<file path="config.mk">
export PLATFORM = asap7
export DESIGN_NAME = icache_assoc
export DESIGN_NICKNAME = d
export VERILOG_FILES = /design/src/rtl/icache_assoc.sv
export SDC_FILE = /design/constraint.sdc
export NUM_CORES = 1
export LEC_CHECK = 0
export ABC_AREA = 1
export BUFFER_PORTS_ARGS = -buffer_cell BUFx2_ASAP7_75t_R
export CAP_MARGIN = 20
export CORE_ASPECT_RATIO = 1.5
export CORE_MARGIN = 1
export CORE_UTILIZATION = 60
export CORNER = TC
export CTS_BUF_LIST = BUFx4_ASAP7_75t_R
export DETAILED_ROUTE_END_ITERATION = 8
export HOLD_SLACK_MARGIN = 6.0
export PLACE_DENSITY = 0.8
export SLEW_MARGIN = 10
export SYNTH_ARGS = -nofsm -noshare
export SYNTH_HDL_FRONTEND = slang
export SYNTH_SLANG_ARGS = --single-unit
</file>
<file path="constraint.sdc">
# times in ps, capacitances in fF
create_clock -name CLK -period 900 [get_ports CLK]
set_input_delay 135 -clock CLK [delete_from_list [all_inputs] [get_ports CLK]]
set_output_delay 135 -clock CLK [all_outputs]
set_load 10 [all_outputs]
</file>
<file path="src/rtl/icache_assoc.sv">
// Set-associative instruction cache: true-LRU replacement, multi-word blocks filled from word 0, whole-cache flush.
// Optional hit/miss performance counters are built when ICACHE_PERF_CNT_EN is defined.
module icache_assoc #(
  parameter int unsigned SETS          = 8,
  parameter int unsigned WAYS          = 2,
  parameter int unsigned WORDS_PER_BLK = 2
) (
  input  logic        CLK,
  input  logic        RST,
  input  logic        imemREN,
  input  logic [31:0] imemaddr,
  input  logic        iflush,
  output logic        ihit,
  output logic [31:0] imemload,
  output logic        iREN,
  output logic [31:0] iaddr,
  input  logic        iwait,
  input  logic [31:0] iload,
  output logic        flushing,
  output logic [31:0] hit_count,
  output logic [31:0] miss_count
);
  localparam int unsigned OBITS = $clog2(WORDS_PER_BLK);
  localparam int unsigned WB    = (OBITS > 0) ? OBITS : 1;
  localparam int unsigned IB    = $clog2(SETS);
  localparam int unsigned TW    = 30 - OBITS - IB;
  localparam int unsigned AB    = (WAYS > 1) ? $clog2(WAYS) : 1;

  typedef enum logic [1:0] {IDLE, FILL, FLUSH} state_t;

  state_t state_q, state_d;

  logic          valid_q [SETS][WAYS];
  logic [TW-1:0] tag_q   [SETS][WAYS];
  logic [AB-1:0] age_q   [SETS][WAYS];
  logic [31:0]   data_q  [SETS][WAYS][WORDS_PER_BLK];

  logic [TW-1:0] req_tag, miss_tag_q;
  logic [IB-1:0] req_idx, miss_idx_q, fcnt_q, touch_set;
  logic [WB-1:0] req_off, wcnt_q;
  logic [AB-1:0] hit_way, victim_d, victim_q, touch_way;
  logic          hit_any, fill_last, miss_start, touch_en, flush_pending_q;
  logic          addr_unused;

  assign req_tag     = imemaddr[31 -: TW];
  assign req_idx     = imemaddr[2 + OBITS +: IB];
  assign req_off     = WB'((imemaddr >> 2) & 32'(WORDS_PER_BLK - 1));
  assign addr_unused = ^imemaddr[1:0];

  // Lookup: first matching valid way wins (ways never alias within a set).
  always_comb begin
    hit_any = 1'b0;
    hit_way = '0;
    for (int unsigned w = 0; w < WAYS; w++) begin
      if (!hit_any && valid_q[req_idx][w] && (tag_q[req_idx][w] == req_tag)) begin
        hit_any = 1'b1;
        hit_way = AB'(w);
      end
    end
  end

  // Victim: lowest-index invalid way, otherwise the oldest way.
  always_comb begin
    logic found;
    found    = 1'b0;
    victim_d = '0;
    for (int unsigned w = 0; w < WAYS; w++) begin
      if (!found && !valid_q[req_idx][w]) begin
        found    = 1'b1;
        victim_d = AB'(w);
      end
    end
    for (int unsigned w = 0; w < WAYS; w++) begin
      if (!found && (age_q[req_idx][w] == AB'(WAYS - 1))) begin
        found    = 1'b1;
        victim_d = AB'(w);
      end
    end
  end

  assign fill_last  = (state_q == FILL) && !iwait && (wcnt_q == WB'(WORDS_PER_BLK - 1));
  assign miss_start = (state_q == IDLE) && (state_d == FILL);

  // State register.
  always_ff @(posedge CLK) begin
    if (RST) state_q <= IDLE;
    else     state_q <= state_d;
  end

  // Next-state logic; a pending or new flush takes priority over a lookup miss.
  always_comb begin
    state_d = state_q;
    case (state_q)
      IDLE: begin
        if (iflush || flush_pending_q)  state_d = FLUSH;
        else if (imemREN && !hit_any)   state_d = FILL;
      end
      FILL:    if (fill_last) state_d = IDLE;
      FLUSH:   if (fcnt_q == IB'(SETS - 1)) state_d = IDLE;
      default: state_d = IDLE;
    endcase
  end

  // Output logic.
  always_comb begin
    ihit     = (state_q == IDLE) && !flush_pending_q && imemREN && hit_any;
    imemload = ihit ? data_q[req_idx][hit_way][req_off] : '0;
    iREN     = (state_q == FILL);
    iaddr    = '0;
    if (iREN)
      iaddr = (32'(miss_tag_q) << (2 + OBITS + IB)) |
              (32'(miss_idx_q) << (2 + OBITS)) |
              (32'(wcnt_q) << 2);
    flushing = (state_q == FLUSH);
  end

  // Miss register, fill/flush counters and deferred flush request.
  always_ff @(posedge CLK) begin
    if (RST) begin
      miss_tag_q      <= '0;
      miss_idx_q      <= '0;
      victim_q        <= '0;
      wcnt_q          <= '0;
      fcnt_q          <= '0;
      flush_pending_q <= 1'b0;
    end else begin
      if (miss_start) begin
        miss_tag_q <= req_tag;
        miss_idx_q <= req_idx;
        victim_q   <= victim_d;
      end
      if ((state_q == FILL) && !iwait)
        wcnt_q <= fill_last ? '0 : wcnt_q + WB'(1);
      if ((state_q == FILL) && iflush)
        flush_pending_q <= 1'b1;
      else if ((state_q == IDLE) && (state_d == FLUSH))
        flush_pending_q <= 1'b0;
      if (state_q == FLUSH)
        fcnt_q <= (fcnt_q == IB'(SETS - 1)) ? '0 : fcnt_q + IB'(1);
    end
  end

  // A way becomes most-recent on a hit or when its fill completes; both cannot coincide.
  always_comb begin
    touch_en  = ihit || fill_last;
    touch_set = ihit ? req_idx : miss_idx_q;
    touch_way = ihit ? hit_way : victim_q;
  end

  always_ff @(posedge CLK) begin
    if (RST) begin
      for (int unsigned s = 0; s < SETS; s++)
        for (int unsigned w = 0; w < WAYS; w++) begin
          valid_q[s][w] <= 1'b0;
          age_q[s][w]   <= AB'(w);
        end
    end else if (state_q == FLUSH) begin
      for (int unsigned w = 0; w < WAYS; w++) begin
        valid_q[fcnt_q][w] <= 1'b0;
        age_q[fcnt_q][w]   <= AB'(w);
      end
    end else begin
      if (fill_last)
        valid_q[miss_idx_q][victim_q] <= 1'b1;
      if (touch_en) begin
        for (int unsigned w = 0; w < WAYS; w++) begin
          if (AB'(w) == touch_way)
            age_q[touch_set][w] <= '0;
          else if (age_q[touch_set][w] < age_q[touch_set][touch_way])
            age_q[touch_set][w] <= age_q[touch_set][w] + AB'(1);
        end
      end
    end
  end

  always_ff @(posedge CLK) begin
    if (!RST && (state_q == FILL) && !iwait) begin
      data_q[miss_idx_q][victim_q][wcnt_q] <= iload;
      if (fill_last)
        tag_q[miss_idx_q][victim_q] <= miss_tag_q;
    end
  end

`ifdef ICACHE_PERF_CNT_EN
  logic [31:0] hit_cnt_q, miss_cnt_q;

  always_ff @(posedge CLK) begin
    if (RST) begin
      hit_cnt_q  <= '0;
      miss_cnt_q <= '0;
    end else begin
      if (ihit)       hit_cnt_q  <= hit_cnt_q + 32'd1;
      if (miss_start) miss_cnt_q <= miss_cnt_q + 32'd1;
    end
  end

  assign hit_count  = hit_cnt_q;
  assign miss_count = miss_cnt_q;
`else
  assign hit_count  = '0;
  assign miss_count = '0;
`endif

endmodule
</file>
### Word level (Yosys, flattened, before mapping)

Memories as Yosys holds them, arrays and structs flattened.
Cells that the tools add are included.

| cells by class | value |
|---|---|
| magnitude comparators | 9 |
| add/sub/neg operators | 4 |
| eq/ne operators | 7 |
| mux-type cells | 88 |
| bitwise operators | 9 |
| reduce and logical (&&, ||, !) cells | 35 |

Operator list:

| operator | number |
|---|---|
| 64-bit two-way mux | 4 |
| 32-bit two-way mux | 6 |
| 128-bit two-way mux | 1 |
| 64-bit demux with 1-bit select | 1 |
| 1-bit two-way mux | 53 |
| 26-bit equality test | 2 |
| 52-bit two-way mux | 1 |
| 32-bit demux with 1-bit select | 1 |
| 32-bit by 3-bit bitwise OR with 32-bit output | 1 |
| 32-bit by 6-bit bitwise OR with 32-bit output | 1 |
| 26-bit demux with 1-bit select | 1 |
| 26-bit two-way mux | 1 |
| 2-bit two-way mux | 11 |
| 1-bit logical AND | 19 |
| 3-bit two-way mux | 6 |
| 2-bit >= comparator (second input constant) | 5 |
| 1-bit inverter with 2-bit output | 5 |
| 1-bit logical NOT | 8 |
| 2-bit OR reduction | 4 |
| 2-bit one-hot mux with 3 select lines | 1 |
| 2-bit by 1-bit equality test with 1-bit output (second input constant) | 2 |
| 2-bit equality test (second input constant) | 2 |
| 2-bit by 1-bit less-than comparator with 1-bit output (second input constant) | 2 |
| 1-bit adder (second input constant) | 3 |
| other kinds (8) | 11 |

| word-level totals | value |
|---|---|
| logic and storage cells | 163 |
| bits in registers | 37 |
| bits in writable memories | 1472 |
| memories kept | 4 |

Memory list:

| name | words | bits a word | rd ports | clocked after memory_dff | write ports | RTL line | text |
|---|---|---|---|---|---|---|---|
| data_q | 8 | 128 | 1 | 0 | 1 | 36 | `logic [31:0] data_q [SETS][WAYS][WORDS_PER_BLK];` |
| tag_q | 8 | 52 | 1 | 0 | 1 | 34 | `logic [TW-1:0] tag_q [SETS][WAYS];` |
| age_q | 8 | 2 | 2 | 0 | 8 | 35 | `logic [AB-1:0] age_q [SETS][WAYS];` |
| valid_q | 8 | 2 | 1 | 0 | 8 | 33 | `logic valid_q [SETS][WAYS];` |

### Longest topological paths before layout

Gate-level depths: netlist of run 1.
An unclocked memory read counts as a cell.

| logic depth | value |
|---|---|
| word-level depth | 24 |
| mapped depth | 28 |
| mapped depth without buffers | 24 |

### Worst setup path before layout of run 1

OpenSTA, ideal clock, no wires.

| timing path | value |
|---|---|
| kind | input to output |
| start | input imemaddr[5] |
| end | output imemload[20] |
| stages | 18 |
| setup slack | 174.9 ps |
| data arrival time | 590.1 ps |
| required time | 765.0 ps |
| path through | BUFx3 > INVx2 > BUFx3 > BUFx4 > AOI21x1 > NOR2x1 > XOR2x2 > NOR2x1 > NAND2x1 > INVx1 > NAND2x1 > NOR2x1 > NOR2x1 > INVx1 > BUFx2 > OA21x2 > OR3x1 > AOI21x1 |

| on the way | value |
|---|---|
| word-level cells in the longest chain between the ends | 16 |
| elaborated cells between the ends (all ways) | 21 |
| classes of those cells | eq/ne: 2; mux: 10; bitwise: 1; reduce/logical: 5; memory: 3 |

Ends and longest elaborated chain:

| item | RTL line | text |
|---|---|---|
| start, declared | 11 | `input logic [31:0] imemaddr,` |
| memory read 8 x 52 bit | n/a |  |
| 26-bit equality test | 55 | `if (!hit_any && valid_q[req_idx][w] && (tag_q[req_idx][w] == req_tag)) begin` |
| 1-bit logical AND | 55 |  |
| 1-bit two-way mux | 55 |  |
| 1-bit logical NOT | 55 |  |
| 1-bit logical AND (2 in a row) | 55 |  |
| 1-bit two-way mux | 55 |  |
| 1-bit inverter with 2-bit output (not written as such) | 107 | `imemload = ihit ? data_q[req_idx][hit_way][req_off] : '0;` |
| 64-bit two-way mux (not written as such) (3 in a row) | 107 |  |
| 32-bit two-way mux (not written as such) (3 in a row) | 107 |  |
| 32-bit two-way mux * | 107 |  |
| end, declared | 14 | `output logic [31:0] imemload,` |

Every way passes the cells marked *; elsewhere a longest branch is shown, timed or not. The select of a mux whose other input is x is not followed.

### Final worst setup path of run 1

| timing path | value |
|---|---|
| start | input imemaddr[3] |
| end | output imemload[8] |

Same word-level chain as after synthesis.

==> reports/results.txt, run 1 <==
status -> complete, but fails checks
failing checks -> slew limit, setup timing
PD cells -> 3470 nW/um^2
commonest non-fill, non-tap cells in the layout -> 2191 x AO21x1, 1509 x DFFHQNx1, 1173 x NAND2x1
Arrival @ worst endpoint -> 775 ps
port bufs -> 131
Worst-Skew Late Latency -> 147 ps
initial drt markers -> 1539
routed length per placed instance -> 2.76 um
Die Width -> 38.2 um
final worst-path cycle share -> 1.01
R2R setup slack -> 261 ps
Final WS setup -> -9.87 ps
H-tree depth -> 4
I/O pin cnt -> 200
number of global-route vias before repair -> 77200
total global routing overflow -> 0
critical path data required time -> 765 ps
via count -> 84600
Final nets -> 9726
min-delay src -> iload[5]
pin count of the biggest net entering global routing -> 174
post-synthesis cell count -> 9946
clock skew -> 14.9 ps
Avg Vias per Cell -> 8.18
CTS sink count -> 1509
Final HPWL DP -> 18000 um
Reg-to-Reg Start -> tag_q[2][41]
Clk pin slew, worst setup/hold paths -> 19 ps
first-pass GRT wire length -> 42500 um
GP Congestion -> 0.634
WHS Path Cells -> 2
CTS tree -> done
Routed Antenna Nets -> 0
synthesis-to-finish area growth -> 1.74%
worst-path maximum fanout -> 146
LEAKAGE -> 1.08 uW
# rows -> 200
reg2reg end -> age_q[5][0]
Slew @ Worst Pin -> 340 ps
fraction of layout cells with a size suffix above 1 -> 0.149
reg2reg path depth -> 23
clock buffer count from CTS -> 240
CP Capture Type -> primary output
Post-synth ARST share -> 0
Max clock buf depth -> 3
Final min period -> 910 ps
CORE AREA -> 1950 sq um
Peak VDD IR -> 1.24 mV
DRC Markers -> 0
commonest non-fill, non-tap cell in the layout -> AO21x1
Setup CP Type -> input pin to primary output
Post-synth top flop -> DFFHQNx1
die area -> 2150 sq um
chip height -> 56.3 um
final core utilization -> 0.615
Seq cells post-synth -> 1509
startpoint types -> input pin
leading area contributor after synthesis -> DFFHQNx1
Hold Fails Final Rpt -> 0
Tot GR Track Use -> 0.155
sequential-to-total area share from yosys stat -> 0.373
Yosys top cell area share -> 0.373
top post-synthesis cells by area -> DFFHQNx1 37%, AO21x1 16%, NAND2x1 8.7%
Mapped Avg Cell Area -> 0.119 sq um
Fin Hold WS -> 37.2 ps
Setup TNS Final -> -35.9 ps
HP Class -> input pin to register
Rel. slew slack -> -0.0622
Synth warnings -> 1
number of slew-limit violations in the final report -> 20
hold buffer count at cts -> 0
Final setup violation count -> 5
total iterations of the first detailed-routing run -> 8
RSZ-0062 raised after global routing -> false
max-cap violations -> 0
Synth cell types -> 36
fillcell total -> 10100
Starting Density -> 0.604
CTS root buf -> BUFx4
post-synth design cell area -> 1180 sq um
ANT cells -> 0
routed wire length -> 28500 um
Max Clock Freq -> 1100 MHz
end of the worst hold path -> data_q[7][37]
[power by group]
group | switching, uW | total [uW] | leakage (uW) | internal (uW)
registers | 54.8 | 2110 | 0.325 | 2060
logic | 355 | 580 | 0.707 | 224
clock network | 732 | 1470 | 0.0476 | 738
[final cells by class]
type                            count  area, sq um  share of cell area
Multi-Input combinational cell   6555          622               0.518
Sequential cell                  1509          440               0.367
Inverter                          950         42.4              0.0354
Clock buffer                      368         37.6              0.0313
Timing Repair Buffer              335         35.7              0.0298
Tap cell                          501         14.6              0.0122
Clock inverter                     49         4.51             0.00376
Tie cell                           66         2.89             0.00241
[how the worst max path moves through the flow]
stage,start,endpoint,slack (ps),depth (start not counted)
final,imemaddr[3],imemload[8],-10,13
after global routing,imemaddr[3],imemload[14],0.9,21
after CTS,imemaddr[3],imemload[14],23,20
after detailed placement,imemaddr[3],imemload[14],25,20
after global placement,imemaddr[3],imemload[14],29,21
after floorplan,imemaddr[5],imemload[20],175,18
[cells by family (layout without fill, tap and decap cells)]
kind of cell | Yosys count | after routing | synth area share
AOI/OAI and AO/OA | 3942 | 3942 | 0.329
xor gates and xnor gates | 13 | 13 | 0.00177
buffers and inverters | 1881 | 1702 | 0.0994
DFF | 1509 | 1509 | 0.373
other | 1 | 66 | 0.0000371
and+or+nand+nor | 2600 | 2600 | 0.197
[through the flow]
step | setup WS [ps] | cell area (sq um) | std cells | total power (uW)
after floorplan | 175 | 1180 | 10000 | 2710
after global placement | 28.6 | 1160 | 9910 | 2750
after detailed placement | 24.7 | 1160 | 9910 | 2760
after CTS | 23.2 | 1200 | 10300 | 4150
after global routing | 0.942 | 1200 | 10300 | 4260
final | -9.87 | 1200 | 10300 | 4160
[worst max-delay path, cell delays in order]
cell and delay [ps]:
BUFx8 27, INVx11 39, BUFx3 58, BUFx10 49, BUFx6f 77, AO21x1 53
AO21x1 23, AO21x1 22, AND2x2 21, AO21x1 20, AO21x1 24, AOI21x1 18
BUFx2 42
[per-layer routing]
metal | global-route usage | up-vias | routed length [um]
M6 | 0.000141 | 4 | 9
M7 | 0.000667 | - | 14
M3 | 0.349 | 6025 | 15000
M1 | - | 31700 | -
M5 | 0.0410 | 8 | 1100
M2 | 0.324 | 46100 | 8670
M4 | 0.0323 | 750 | 3700
[Yosys cell counts (2+ instances only)]
library cell	n
AO21x1	2191
DFFHQNx1	1509
NAND2x1	1173
NOR2x1	1104
INVx1	943
BUFx2	801
AOI21x1	603
OA21x2	591
OAI21x1	536
AND3x1	145
AND2x2	89
NAND3x1	44
BUFx3	41
BUFx6f	27
BUFx4f	26
OR3x1	18
BUFx12f	16
BUFx5	15
NOR3x1	15
XOR2x2	13
AO32x1	11
NAND2x2	6
AO22x1	5
BUFx4	5
INVx2	4
NOR2x2	3
OA211x2	2
OR2x2	2
[timing repair]
| action | in CTS | in global routing |
|---|---|---|
| setup endpoints to repair | 0 | 14 |
| resized for setup | 0 | 3 |
| setup buffers | 0 | 0 |
[state kept, by name, indices dropped and copies added, names as in the netlist]
name             flops
age_q               16
wcnt_q               1
victim_q             1
data_q            1024
state_q              2
miss_idx_q           3
fcnt_q               3
valid_q             16
miss_tag_q          26
tag_q              416
flush_pending_q      1
No activity file was read; power rests on OpenSTA's default activity.
==> run 2, diff against run 1 <==
--- a/config.mk
+++ b/config.mk
@@ -5,7 +5,7 @@
 export SDC_FILE = /design/constraint.sdc
 export NUM_CORES = 1
 export LEC_CHECK = 0
-export ABC_AREA = 1
+export ABC_AREA = 0
 export BUFFER_PORTS_ARGS = -buffer_cell BUFx2_ASAP7_75t_R
 export CAP_MARGIN = 20
 export CORE_ASPECT_RATIO = 1.5
@@ -15,7 +15,8 @@
 export CTS_BUF_LIST = BUFx4_ASAP7_75t_R
 export DETAILED_ROUTE_END_ITERATION = 8
 export HOLD_SLACK_MARGIN = 6.0
-export PLACE_DENSITY = 0.8
+export MAX_ROUTING_LAYER = M5
+export PLACE_DENSITY = 0.86
 export SLEW_MARGIN = 10
 export SYNTH_ARGS = -nofsm -noshare
 export SYNTH_HDL_FRONTEND = slang
==> reports/results.txt, run 2 <==
status -> complete, but fails checks
failing checks -> slew limit, setup timing
GP Congestion -> 0.656 (+3.4%)
hold buffer count at cts -> 0 (unchanged)
Top Registers -> data_q x1024, tag_q x416, miss_tag_q x26
Starting Density -> 0.603 (-0.00122)
top post-synthesis cells by area -> DFFHQNx1 42%, AO21x1 11%, NOR2x1 7.3%
Sw Share -> 0.252 (-0.0218)
clock buffer count from CTS -> 237 (-1.3%)
M2 WL -> 7600 um (-12%)
internal power -> 3020 uW (about the same)
Clk pin slew, worst setup/hold paths -> 18 ps (about the same)
most common cell in the synthesized netlist -> DFFHQNx1
CP Capture Type -> primary output
CTS root buf -> BUFx4
DRC Markers -> 0 (unchanged)
Yosys top cell area share -> 0.415 (+0.0422)
Arrival @ worst endpoint -> 767 ps (-7 ps)
Final nets -> 8289 (-15%)
critical path data required time -> 765 ps (about the same)
Seq pwr share -> 0.525 (+0.017)
Synth cell types -> 45 (+25%)
M4 wire length -> 3550 um (-4.1%)
routed wire length -> 25100 um (-12%)
Seq cells post-synth -> 1509 (unchanged)
Logic pwr share -> 0.108 (-0.031)
Setup CP Type -> input pin to primary output
die area -> 1940 sq um (-9.7%)
Final min period -> 902 ps (-7.40 ps)
ANT cells -> 0 (unchanged)
H-tree depth -> 4 (unchanged)
number of slew-limit violations in the final report -> 136 (+580%)
leading area contributor after synthesis -> DFFHQNx1
Synth warnings -> 1 (unchanged)
CTS tree -> done
via count -> 74300 (-12%)
final worst-path cycle share -> 1.00 (-0.00822)
Routed Antenna Nets -> 0 (unchanged)
initial drt markers -> 1988 (+29%)
first-pass GRT wire length -> 37300 um (-12%)
Post-synth top cells -> 1509 x DFFHQNx1, 1350 x AO21x1, 880 x NOR2x1
sequential-to-total area share from yosys stat -> 0.415 (+0.0422)
max-cap violations -> 0 (unchanged)
Post-synth top flop -> DFFHQNx1
fraction of layout cells with a size suffix above 1 -> 0.253 (+0.104)
number of global-route vias before repair -> 68100 (-12%)
Final setup violation count -> 5 (unchanged)
worst-path maximum fanout -> 56 (-62%)
LEAKAGE -> 1.03 uW (-4.3%)
Avg Vias per Cell -> 8.36 (+2.1%)
Post-synth ARST share -> 0 (unchanged)
Final HPWL DP -> 15400 um (-14%)
Largest register FFs -> 1024 (unchanged)
pin count of the biggest net entering global routing -> 172 (-1.1%)
NetSw -> 1020 uW (-11%)
PD cells -> 3720 nW/um^2 (+7.2%)
Worst-Skew Late Latency -> 144 ps (-3 ps)
Tot GR Track Use -> 0.197 (+0.0428)
Hold Fails Final Rpt -> 0 (unchanged)
routed wl M3 -> 13100 um (-13%)
commonest non-fill, non-tap cell in the layout -> DFFHQNx1
Fin Hold WS -> 25.5 ps (-11.6 ps)
Rel. slew slack -> -0.231 (-0.169)
# rows -> 190 (-5.0%)
Mapped Avg Cell Area -> 0.125 sq um (+5.5%)
I/O pin cnt -> 200 (unchanged)
Tot Pwr -> 4040 uW (-2.9%)
CTS sink count -> 1509 (unchanged)
clock skew -> 12.4 ps (-2.53 ps)
Final WS setup -> -2.47 ps (+7.40 ps)
setup bufs post-CTS -> 0 (unchanged)
dpl ws -> 10.3 ps (-14.4 ps)
commonest non-fill, non-tap cells in the layout -> 1509 x DFFHQNx1, 1350 x AO21x1, 880 x NOR2x1
chip height -> 53.5 um (-5.0%)
startpoint types -> input pin
Die Width -> 36.3 um (-4.9%)
HP Class -> input pin to register
total global routing overflow -> 0 (unchanged)
post-synth design cell area -> 1060 sq um (-10%)
Slew @ Worst Pin -> 394 ps (+53.9 ps)
Max clock buf depth -> 3 (unchanged)
total iterations of the first detailed-routing run -> 6 (-2)
CORE AREA -> 1760 sq um (-10%)
synthesis-to-finish area growth -> 2.53%
port bufs -> 131 (unchanged)
Top reg by flops -> data_q
Max Clock Freq -> 1110 MHz (+0.82%)
post-synthesis cell count -> 8473 (-15%)
routed length per placed instance -> 2.82 um (+2.4%)
clock network power share -> 0.367 (+0.014)
Peak VDD IR -> 1.26 mV (+2.0%)
run 2: cell count changes in the layout (fill, tap and decap cells not counted), sizes merged, moves of 38 or more:
| cell | change |
|---|---|
| OA211 | +610 |
| AND2 | +300 |
| AO21 | -840 |
| AO33 | +42 |
| AND3 | +173 |
| NAND2 | -368 |
| OA21 | -417 |
| INV | -347 |
| NAND3 | -38 |
| OAI21 | -427 |
| AOI21 | -177 |
| OR3 | +123 |
| OR2 | +97 |
| NOR2 | -227 |
run 2: cell type report:
cell class	instances	area, sq um
clock buffer	379	38.7
clock inverter	56	3.73
fill	8349	670
inverter	591	26.1
multi-input combinational	5490	528
sequential	1509	440
tap	476	13.9
tie	66	2.89
timing repair buffer	325	33.3
run 2: through the flow:
stage	util	instances	cell area, sq um	TNS (ps)
global placement	0.593	8454	1040	0
global route	0.618	8892	1090	-0.0717
detailed placement	0.593	8454	1040	0
floorplan	-	8538	1060	0
CTS	0.617	8889	1080	0
finish	0.618	8892	1090	-8.54
run 2: timing repair:
item / in CTS / in global routing
gates resized for setup: 0 / 17
setup endpoints to repair: 0 / 15
endpoints found under the hold margin: 0 / 0
run 2: cell families (layout without fill, tap and decap cells):
kind of cell	count (synthesis)	count (layout)	synth area share
compound gates	2773	2773	0.270
simple gates	2683	2683	0.223
buf+inv	1473	1351	0.0866
xor+xnor	34	34	0.00515
flops	1509	1509	0.415
other cells	1	66	0.0000413
run 2: worst paths after layout:
check | depth (start not counted) | startpoint | slack (ps) | endpoint
max | 18 | imemaddr[4] | -2 | imemload[23]
min | 3 | iwait | 26 | wcnt_q
max reg2reg | 9 | state_q[0] | 226 | tag_q[5][8]
min reg2reg | 1 | tag_q[4][16] | 51 | tag_q[4][16]
run 2: power groups by stage:
stage	Combinational, uW	Clock [uW]	Sequential [uW]
final	437	1480	2120
after global routing	452	1550	2120
after CTS	429	1480	2120
after detailed placement	428	0	2190
after global placement	423	0	2190
after floorplan	404	0	2170
run 2: routing by layer:
metal / track usage / share of wire / up-vias
M3: 0.339 / 0.52 / 5625
M1: - / - / 27700
M4: 0.0338 / 0.14 / 692
M2: 0.323 / 0.30 / 40300
M5: 0.0372 / 0.034 / 0
M7: - / 0 / -
M6: - / 0 / 0
run 2: worst max-delay path, cell delays in order:
cell     delay (ps)
BUFx8            29
BUFx10           40
BUFx4f           40
NAND2x1          10
AO33x2           40
AO221x1          39
XNOR2x2          32
AND5x1           46
AND5x1           46
BUFx3            25
NAND2x1          14
BUFx6f           25
BUFx6f           26
OA211x2          48
AOI21x1          20
NAND2x1          11
OA211x2          46
BUFx2            39
